### config.mk
export PLATFORM = asap7
export DESIGN_NAME = voq_egress_scheduler
export DESIGN_NICKNAME = d
export VERILOG_FILES = /design/src/rtl/voq_egress_scheduler.sv
export SDC_FILE = /design/constraint.sdc
export NUM_CORES = 1
export LEC_CHECK = 0
export BUFFER_PORTS_ARGS = -buffer_cell BUFx4_ASAP7_75t_R
export CAP_MARGIN = 40
export CORE_MARGIN = 1.2
export CORE_UTILIZATION = 40
export CORNER = BC
export DETAILED_ROUTE_END_ITERATION = 6
export PLACE_DENSITY = 0.62
export SYNTH_ARGS = -nofsm -noshare
export SYNTH_HDL_FRONTEND = slang
export SYNTH_SLANG_ARGS = --single-unit
### constraint.sdc
# times in ps, capacitances in fF
create_clock -name clk -period 385 [get_ports clk]
set_input_delay 77 -clock clk [delete_from_list [all_inputs] [get_ports clk]]
set_output_delay 77 -clock clk [all_outputs]
set_load 1 [all_outputs]
### src/rtl/voq_egress_scheduler.sv
// rtl/voq_egress_scheduler.sv - round-robin egress scheduler over N_IN virtual output queues
module voq_egress_scheduler #(
    parameter int N_IN      = 4,
    parameter int ADDR_W    = 12,
    parameter int VOQ_DEPTH = 16
) (
    input  logic                     clk,
    input  logic                     rst,
    input  logic [N_IN-1:0]          voq_write_i,
    input  logic [N_IN-1:0]          enable_i,
    output logic [N_IN-1:0]          read_req_o,
    input  logic [N_IN-1:0]          ptr_valid_i,
    input  logic [N_IN*ADDR_W-1:0]   ptr_i,
    input  logic [N_IN-1:0]          flood_i,
    output logic                     out_valid_o,
    input  logic                     out_ready_i,
    output logic [ADDR_W-1:0]        out_ptr_o,
    output logic                     out_flood_o,
    output logic [$clog2(N_IN)-1:0]  out_src_o,
    output logic                     overflow_o,
    output logic                     proto_err_o
);
    localparam int CNT_W = $clog2(VOQ_DEPTH) + 1;
    localparam int SRC_W = $clog2(N_IN);

    typedef enum logic [1:0] {S_IDLE, S_WAIT, S_HOLD} state_t;

    state_t             r_state;
    state_t             w_state_nxt;
    logic [CNT_W-1:0]   r_cnt [N_IN];
    logic [SRC_W-1:0]   r_rr_ptr;
    logic [SRC_W-1:0]   r_gnt;
    logic [N_IN-1:0]    w_elig;
    logic               w_any;
    logic [SRC_W-1:0]   w_win;
    logic               w_issue;
    logic               w_capture;
    logic               w_stray;
    logic [N_IN-1:0]    w_gnt_mask;

    always_comb begin
        for (int k = 0; k < N_IN; k++) begin
            w_elig[k] = enable_i[k] && (r_cnt[k] != '0);
        end
    end

    // First eligible queue at or after rr_ptr, wrapping upward.
    always_comb begin
        w_any = 1'b0;
        w_win = '0;
        for (int i = 0; i < N_IN; i++) begin
            if (!w_any && w_elig[(int'(r_rr_ptr) + i) % N_IN]) begin
                w_any = 1'b1;
                w_win = SRC_W'((int'(r_rr_ptr) + i) % N_IN);
            end
        end
    end

    always_comb begin
        w_state_nxt = r_state;
        w_issue     = 1'b0;
        case (r_state)
            S_IDLE: begin
                if (w_any) begin
                    w_issue     = 1'b1;
                    w_state_nxt = S_WAIT;
                end
            end
            S_WAIT: begin
                if (ptr_valid_i[r_gnt]) begin
                    w_state_nxt = S_HOLD;
                end
            end
            S_HOLD: begin
                if (out_ready_i) begin
                    w_issue     = w_any;
                    w_state_nxt = w_any ? S_WAIT : S_IDLE;
                end
            end
            default: w_state_nxt = S_IDLE;
        endcase
        // A grant issued during reset would be discarded, so never emit it.
        if (rst) begin
            w_issue = 1'b0;
        end
    end

    assign read_req_o = w_issue ? (N_IN'(1) << w_win) : '0;
    assign w_gnt_mask = N_IN'(1) << r_gnt;
    assign w_capture  = (r_state == S_WAIT) && ptr_valid_i[r_gnt];
    assign w_stray    = (r_state == S_WAIT) ? |(ptr_valid_i & ~w_gnt_mask) : |ptr_valid_i;

    always_ff @(posedge clk) begin
        if (rst) begin
            r_state     <= S_IDLE;
            r_rr_ptr    <= '0;
            r_gnt       <= '0;
            out_valid_o <= 1'b0;
            out_ptr_o   <= '0;
            out_flood_o <= 1'b0;
            out_src_o   <= '0;
            overflow_o  <= 1'b0;
            proto_err_o <= 1'b0;
            for (int k = 0; k < N_IN; k++) begin
                r_cnt[k] <= '0;
            end
        end else begin
            r_state <= w_state_nxt;
            if (w_issue) begin
                r_gnt    <= w_win;
                r_rr_ptr <= (w_win == SRC_W'(N_IN - 1)) ? '0 : w_win + 1'b1;
            end
            if (w_capture) begin
                out_valid_o <= 1'b1;
                out_ptr_o   <= ptr_i[int'(r_gnt)*ADDR_W +: ADDR_W];
                out_flood_o <= flood_i[r_gnt];
                out_src_o   <= r_gnt;
            end else if (r_state == S_HOLD && out_ready_i) begin
                out_valid_o <= 1'b0;
            end
            if (w_stray) begin
                proto_err_o <= 1'b1;
            end
            for (int k = 0; k < N_IN; k++) begin
                case ({voq_write_i[k], read_req_o[k]})
                    2'b10: begin
                        if (r_cnt[k] == CNT_W'(VOQ_DEPTH)) begin
                            overflow_o <= 1'b1;
                        end else begin
                            r_cnt[k] <= r_cnt[k] + 1'b1;
                        end
                    end
                    2'b01:   r_cnt[k] <= r_cnt[k] - 1'b1;
                    default: r_cnt[k] <= r_cnt[k];
                endcase
            end
        end
    end
endmodule
* Yosys cells after proc, flatten, opt, wreduce, memory -nomap -nowiden
Memories as Yosys holds them, arrays and structs flattened. Index checks and enable logic that the tools add are counted.
Cells by class: multipliers 1, shift operators 3, add/subtract/negate cells 12, equality and inequality tests 18, $lt $le $gt $ge 5, reduce and logical (&&, ||, !) cells 28, multiplexer cells 99, bitwise gates (word level) 17
Operator list (count):
- $mux 1 | 70
- $mux 5 | 12
- $shiftx 48x7->12 | 1
- $add 5x1->5 const B | 4
- $eq 5x5->1 const B | 4
- $reduce_bool 5->1 | 4
- $sub 5x1->5 const B | 4
- $mux 2 | 8
- $reduce_or 2->1 | 7
- $bmux 1 s2 | 6
- $eq 2x2->1 const B | 6
- $lt 3x4->1 const B | 3
- $or 1x1->1 | 12
- $eq 2x1->1 const B | 5
- $logic_and 1x1->1 | 9
- $reduce_or 4->1 | 2
- $shl 1x2->4 const A | 2
- $lt 2x3->1 const B | 2
- $ne 2x2->1 const B | 3
- $pmux 2 s3 | 1
- $add 2x1->2 const B | 2
- $add 2x2->2 const B | 2
- $and 4x4->4 | 1
- $mul 2x2->4 const B | 1
- other kinds (8) | 12
Storage, ports and cells: word-level logic and storage cells 193, output and inout bits 22, register bits 24, bits of input ports 67, memory bits (writable) 20, memories kept 1
Memories:
- r_cnt | depth 4, bits a word 5, rd ports 4, clocked after memory_dff 0, write ports 4, line 30 | logic [CNT_W-1:0] r_cnt [N_IN];

* Logic depth before layout (Yosys ltp)
Gate-level depths: netlist (run 1). An unclocked memory read counts as a cell.
depth after elaboration 27, gate-level depth with buffers 13, gate-level depth less buffers 12

* Least setup slack after synthesis (run 1)
Ideal clock, no wire load.
path kind input to register, start in enable_i[0], end mem r_cnt[0][4] (netlist name), arrival time 311.0 ps, path slack 59.0 ps, buffers on the path 0, setup time 15.0 ps, required time 370.0 ps, cell stages on the path 12, cells stage by stage INVx1 OR3x1 AO221x1 AND2x2 OR3x1 INVx1 FAx1 OR3x1 AO31x2 OA22x2 XNOR2x1 AND2x2
RTL lines:
- start: declaration | line 10 | input logic [N_IN-1:0] enable_i,
- end: declaration | line 30

==> run_results.csv, run 1 <==
group,metric,value,unit
run_status,outcome,"complete, no violations",
placement,place_congestion,0.537,
clock_tree,cts_resized,0,
synthesis,syn_inst,442,
synthesis,yosysTopAreaCellShare,0.250,
sta,worstMarginPinSlew,120,ps
worst_hold_path,hp-class,"flip-flop to flip-flop",
clock_tree,cts_sinks,44,
global_routing,grt-ovfl-total,0,
power,max-vdd-ir-drop,8.34,mV
critical_path,worstPathMaxFanout,8,
critical_path,cp-end-kind,"primary output",
sta,fin_setup_tns,0,ps
synthesis,ys.flop_type,"DFFHQNx1",
sta,max_freq,2.87,GHz
synthesis,netlist_area,51.3,µm²
clock_tree,worstSkewPairLatency,45,ps
cells_and_area,fill_cells,691,
synthesis,yosys-top-cells-area,"DFFHQNx1 (25%), OA211x2 (9.1%), INVx1 (7.9%)",
route,drc,0,
sta,relSlewSlack,0.625,
synthesis,async_flop_share,0,
synthesis,ys_ff_latch,44,
cells_and_area,multi_input_comb_area,32.5,µm²
route,dr.pass1.iters,4,
route,drt-total-wl,1100,µm
cells_and_area,antennaDiodeCount,0,
global_routing,grt_usage,0.0710,
global_routing,grt_max_degree,55,
route,drtIter0Drc,82,
route,vias,4010,
sta,post-route-min-period,348,ps
clock_tree,cts_hold_buf,0,
clock_tree,postCtsSetupBuffers,0,
synthesis,ys_seq_area_frac,0.250,
critical_path,critPathArrivalTime,271,ps
clock_tree,path_clk_slew,20,ps
floorplanning,die-area,188,µm²
clock_tree,cts_tree,"done",
cells_and_area,syn2layout_area_growth,21.6,%
floorplanning,coreArea,124,µm²
floorplanning,pin_count,89,
clock_tree,clockRootBuffer,"BUFx4",
clock_tree,cts_made_buffers,5,
floorplanning,rows,41,
global_routing,grt_pass1_wl,1800,µm
placement,dp_hpwl,855,µm
critical_path,cp_data_required_time,308,ps
sta,rsz0062_at_grt,"false",
cells_and_area,drive_gt1_frac,0.419,
floorplanning,die_w,13.7,µm
global_routing,grt_pass1_vias,3911,
placement,placed_area,61.5,µm²
clock_tree,h-tree-depth,2,
route,wl_m2,426,µm
placement,portBuffers,88,
power,p_leak,0.0386,µW
cells_and_area,seq_area,12.8,µm²
floorplanning,start_util,0.413,
sta,hold_viol,0,
route,wl_m4,141,µm
synthesis,yosysWarnings,1,
synthesis,synth_cell_types,43,
run,max_cap_viol_count,0,
cells_and_area,stdcell_area,62.4,µm²
synthesis,synth_area_leader_cell,"DFFHQNx1",
route,wl_per_cell,1.81,µm
synthesis,synth_nets,512,
sta,period_share,0.905,
route,wl_m3,487,µm
synthesis,synth_area_per_cell,0.116,µm²
route,viasPerCell,6.63,
clock_tree,clk_path_buf_depth,2,
sta,finalSetupViolCount,0,
critical_path,crit_type,"flip-flop to primary output",
power,powerDensity,19500,nW/µm²
cells_and_area,nets,592,
sta,drv_slew,0,
sta,fin_skew,2.86,ps
route,drt.antenna.violating_nets,0,
floorplanning,die_h,13.7,µm
critical_path,startpoint_type,"flip-flop",
-- report_power, final --
group	leakage (µW)	internal, µW	switching, µW
Clock	0.000701	53.4	61.4
Sequential	0.00716	275	75.0
Combinational	0.0308	377	372
Total	0.0386	705	508
-- placed cells by master (no fill, tap or decap), types with 2 or more instances in the layout --
| cell type | count |
|---|---|
| AND5x1 | 4 |
| XOR2x2 | 4 |
| NAND2x1 | 46 |
| BUFx3 | 7 |
| BUFx4 | 93 |
| AO211x2 | 2 |
| NAND3x1 | 2 |
| OAI21x1 | 5 |
| AO221x1 | 6 |
| AND2x4 | 3 |
| OR3x1 | 19 |
| FAx1 | 3 |
| AO32x1 | 2 |
| AO22x1 | 4 |
| AOI211x1 | 15 |
| OR5x1 | 2 |
| OA211x2 | 40 |
| OR4x1 | 7 |
| OA31x2 | 2 |
| AOI21x1 | 5 |
| INVx1 | 93 |
| AO21x1 | 11 |
| OA22x2 | 5 |
| XNOR2x2 | 3 |
| OA21x2 | 28 |
| OAI22x1 | 2 |
| XNOR2x1 | 3 |
| AND4x1 | 5 |
| OR2x2 | 4 |
| NOR2x1 | 10 |
| DFFHQNx1 | 44 |
| AND3x1 | 15 |
| AO31x2 | 5 |
| AND5x2 | 2 |
| AND2x2 | 13 |
-- sequential cells by signal, indices dropped and copies added (netlist names) --
| name | count |
|---|---|
| r_state | 2 |
| out_ptr_o | 12 |
| out_flood_o | 1 |
| out_src_o | 2 |
| r_rr_ptr | 2 |
| r_gnt | 2 |
| proto_err_o | 1 |
| r_cnt | 20 |
| out_valid_o | 1 |
| overflow_o | 1 |
-- path summary, 6_finish.rpt --
kind | from | to | slack, ps | depth (start not counted)
min reg2reg | out_ptr_o[2] | out_ptr_o[2] | 40 | 1
max | r_cnt[3][2] | read_req_o[1] | 37 | 8
max reg2reg | r_cnt[3][2] | r_cnt[0][4] | 48 | 12
min | out_ptr_o[2] | out_ptr_o[2] | 40 | 1
-- cells by family after synthesis --
logic type | synth area share
xor+xnor | 0.0321
simple gates | 0.253
buf+inv | 0.116
flops | 0.250
compound gates | 0.337
fa+ha+maj | 0.0119
-- synth_stat cells, types with 3 or more instances --
cell type / n
AND2x2: 13
AND2x4: 3
AND3x1: 15
AND4x1: 5
AND5x1: 4
AO21x1: 11
AO221x1: 6
AO22x1: 4
AO31x2: 5
AOI211x1: 15
AOI21x1: 5
BUFx2: 18
DFFHQNx1: 44
FAx1: 3
INVx1: 93
NAND2x1: 46
NOR2x1: 10
OA211x2: 40
OA21x2: 28
OA22x2: 5
OAI21x1: 5
OR2x2: 4
OR3x1: 19
OR4x1: 7
XNOR2x1: 3
XNOR2x2: 3
XOR2x2: 4
-- critical path, cell delays in order (launching register included) --
cell and delay (ps):
DFFHQNx1 58, AND5x2 38, NOR2x1 18, OR4x1 33, AND3x1 17, BUFx3 19
NAND2x1 16, INVx1 7, BUFx4 18
-- metal layers --
metal	track usage	up-vias	part of all wire
M3	0.131	213	0.44
M6	0	0	0
M5	0.0261	0	0.038
M1	-	1673	-
M4	0.0457	40	0.13
M2	0.148	2084	0.39
M7	0	-	0
-- area by class of cell --
class                      count  share of cell area
sequential                    44               0.206
clock inverter                 1             0.00117
clock buffer                   7              0.0131
tap                           82              0.0383
inverter                      94              0.0662
multi-input combinational    282               0.522
timing repair buffer          95               0.154
-- per-stage QoR --
| step | util | hold slack [ps] | power [µW] | std cells | setup slack (ps) |
|---|---|---|---|---|---|
| CTS | 0.502 | 40.9 | 1220 | 605 | 36.1 |
| floorplan | - | 39.0 | 990 | 442 | 59.0 |
| global placement | 0.494 | 40.2 | 1100 | 597 | 29.3 |
| finish | 0.502 | 40.5 | 1210 | 605 | 36.6 |
| global route | 0.502 | 42.0 | 1260 | 605 | 27.7 |
| detailed placement | 0.494 | 40.0 | 1110 | 597 | 26.2 |
No activity file was read; power rests on OpenSTA's default activity.
==> inputs of run 2 (changes only) <==
Clock period 385 ps to 334 ps, I/O delays scaled along.
==> run_results.csv, run 2 (synthesis results as in run 1) <==
group,metric,value,unit
placement,placed_area,63.2,µm²
run_status,outcome,"complete, no violations",
cells_and_area,reg.largest.list,"r_cnt (20), out_ptr_o (12)",
sta,relSlewSlack,0.670,
clock_tree,path_clk_slew,20,ps
power,max-vdd-ir-drop,9.90,mV
critical_path,cp_data_required_time,267,ps
cells_and_area,drive_gt1_frac,0.440,
power,power.switching,595,µW
global_routing,grt_max_degree,47,
cells_and_area,largest_reg_flops,20,
floorplanning,die_h,13.7,µm
worst_hold_path,worstHoldStart,"out_ptr_o[6]",
floorplanning,pin_count,89,
critical_path,cp-end-kind,"primary output",
sta,fin_setup_tns,0,ps
critical_path,startpoint_type,"flip-flop",
route,drc,0,
sta,worstMarginPinSlew,106,ps
critical_path,rrSetupSlack,21,ps
critical_path,crit_path_start,"r_cnt[2][1]",
cells_and_area,antennaDiodeCount,0,
critical_path,crit_type,"flip-flop to primary output",
cells_and_area,nets,612,
clock_tree,cts_tree,"done",
critical_path,r2r-start,"r_cnt[1][2]",
cells_and_area,stdcell_area,64.3,µm²
critical_path,endpoint,"read_req_o[2]",
route,drt-total-wl,1120,µm
critical_path,worstPathMaxFanout,7,
placement,dp_hpwl,892,µm
global_routing,grt-ovfl-total,0,
power,p_leak,0.0412,µW
placement,place_inst,617,
placement,portBuffers,88,
clock_tree,clockRootBuffer,"BUFx4",
clock_tree,cts_sinks,44,
route,drt.antenna.violating_nets,0,
sta,finalSetupViolCount,0,
route,viasPerCell,6.56,
power,p_clk_frac,0.105,
global_routing,grt_usage,0.0738,
route,vias,4097,
floorplanning,rows,41,
clock_tree,cts_resized,0,
critical_path,critPathArrivalTime,258,ps
route,drtIter0Drc,100,
sta,rsz0062_at_grt,"false",
sta,drv_slew,0,
clock_tree,worstSkewPairLatency,44,ps
clock_tree,clk_path_buf_depth,2,
cells_and_area,final_cells,625,
global_routing,grt_pass1_wl,1850,µm
cells_and_area,top_register,"r_cnt",
run,max_cap_viol_count,0,
floorplanning,start_util,0.413,
sta,fin_skew,2.38,ps
critical_path,reg2reg_depth,12,
cells_and_area,mostFrequentLayoutCells,"INVx1 (93), BUFx4 (93), NAND2x1 (46)",
sta,hold_viol,0,
sta,hold_slack,40.5,ps
worst_hold_path,hp-class,"flip-flop to flip-flop",
route,dr.pass1.iters,3,
cells_and_area,syn2layout_area_growth,25.4,%
power,pwr-share-seq,0.260,
global_routing,grt_pass1_vias,3987,
power,comb_power_share,0.635,
sta,max_freq,3.08,GHz
power,p_total,1470,µW
power,powerDensity,22800,nW/µm²
clock_tree,cts_hold_buf,0,
route,wl_per_cell,1.80,µm
placement,place_congestion,0.556,
sta,post-route-min-period,325,ps
clock_tree,h-tree-depth,2,
floorplanning,die_w,13.7,µm
sta,period_share,0.972,
route,wl_m3,510,µm
clock_tree,cts_made_buffers,5,
critical_path,reg2reg_to,"r_cnt[2][4]",
floorplanning,die-area,188,µm²
clock_tree,postCtsSetupBuffers,0,
power,internal_power,873,µW
power,switching_share,0.405,
floorplanning,coreArea,124,µm²
route,wl_m2,446,µm
route,wl_m4,127,µm
==> run 2: layout make-up <==
| type | instances | area (µm²) |
|---|---|---|
| clock buffers | 8 | 1.09 |
| fillers | 687 | 60.0 |
| inverters | 94 | 4.13 |
| multi-input cells | 282 | 32.5 |
| flip-flops and latches | 44 | 12.8 |
| well taps | 82 | 2.39 |
| repair buffers | 115 | 11.3 |
==> run 2: power by group through the flow <==
stage	registers (µW)	clock network [µW]	logic (µW)
3_3_place_gp	391	0	930
6_report	382	154	932
2_1_floorplan	382	0	759
5_1_grt	387	163	978
4_1_cts	383	157	937
3_5_place_dp	391	0	934
==> run 2: worst min-delay path by stage <==
stage / endpoint / depth (start not counted)
detailed placement: out_ptr_o[8] / 1
global placement: out_flood_o / 1
floorplan: out_ptr_o[10] / 1
CTS: out_ptr_o[6] / 1
finish: out_ptr_o[6] / 1
global route: out_ptr_o[7] / 1
==> run 2: critical path, cell delays in order, from the launching register on <==
cell,delay (ps)
DFFHQNx1,49
AND5x1,36
NOR2x1,22
AO221x1,31
OA31x2,28
NAND2x1,19
INVx1,7
BUFx4,19
==> run 2: metal layers <==
metal / GRT usage / share of wire
M2: 0.155 / 0.40
M3: 0.138 / 0.45
M4: 0.0426 / 0.11
M5: 0.0261 / 0.035
M6: 0 / 0
M7: 0 / 0
==> run 2: stage by stage <==
stage / util / worst slack, ps
4_1_cts: 0.517 / 8.13
3_5_place_dp: 0.509 / 4.40
2_1_floorplan: - / 13.3
5_1_grt: 0.517 / 0.0410
3_3_place_gp: 0.509 / 8.00
6_report: 0.517 / 9.38
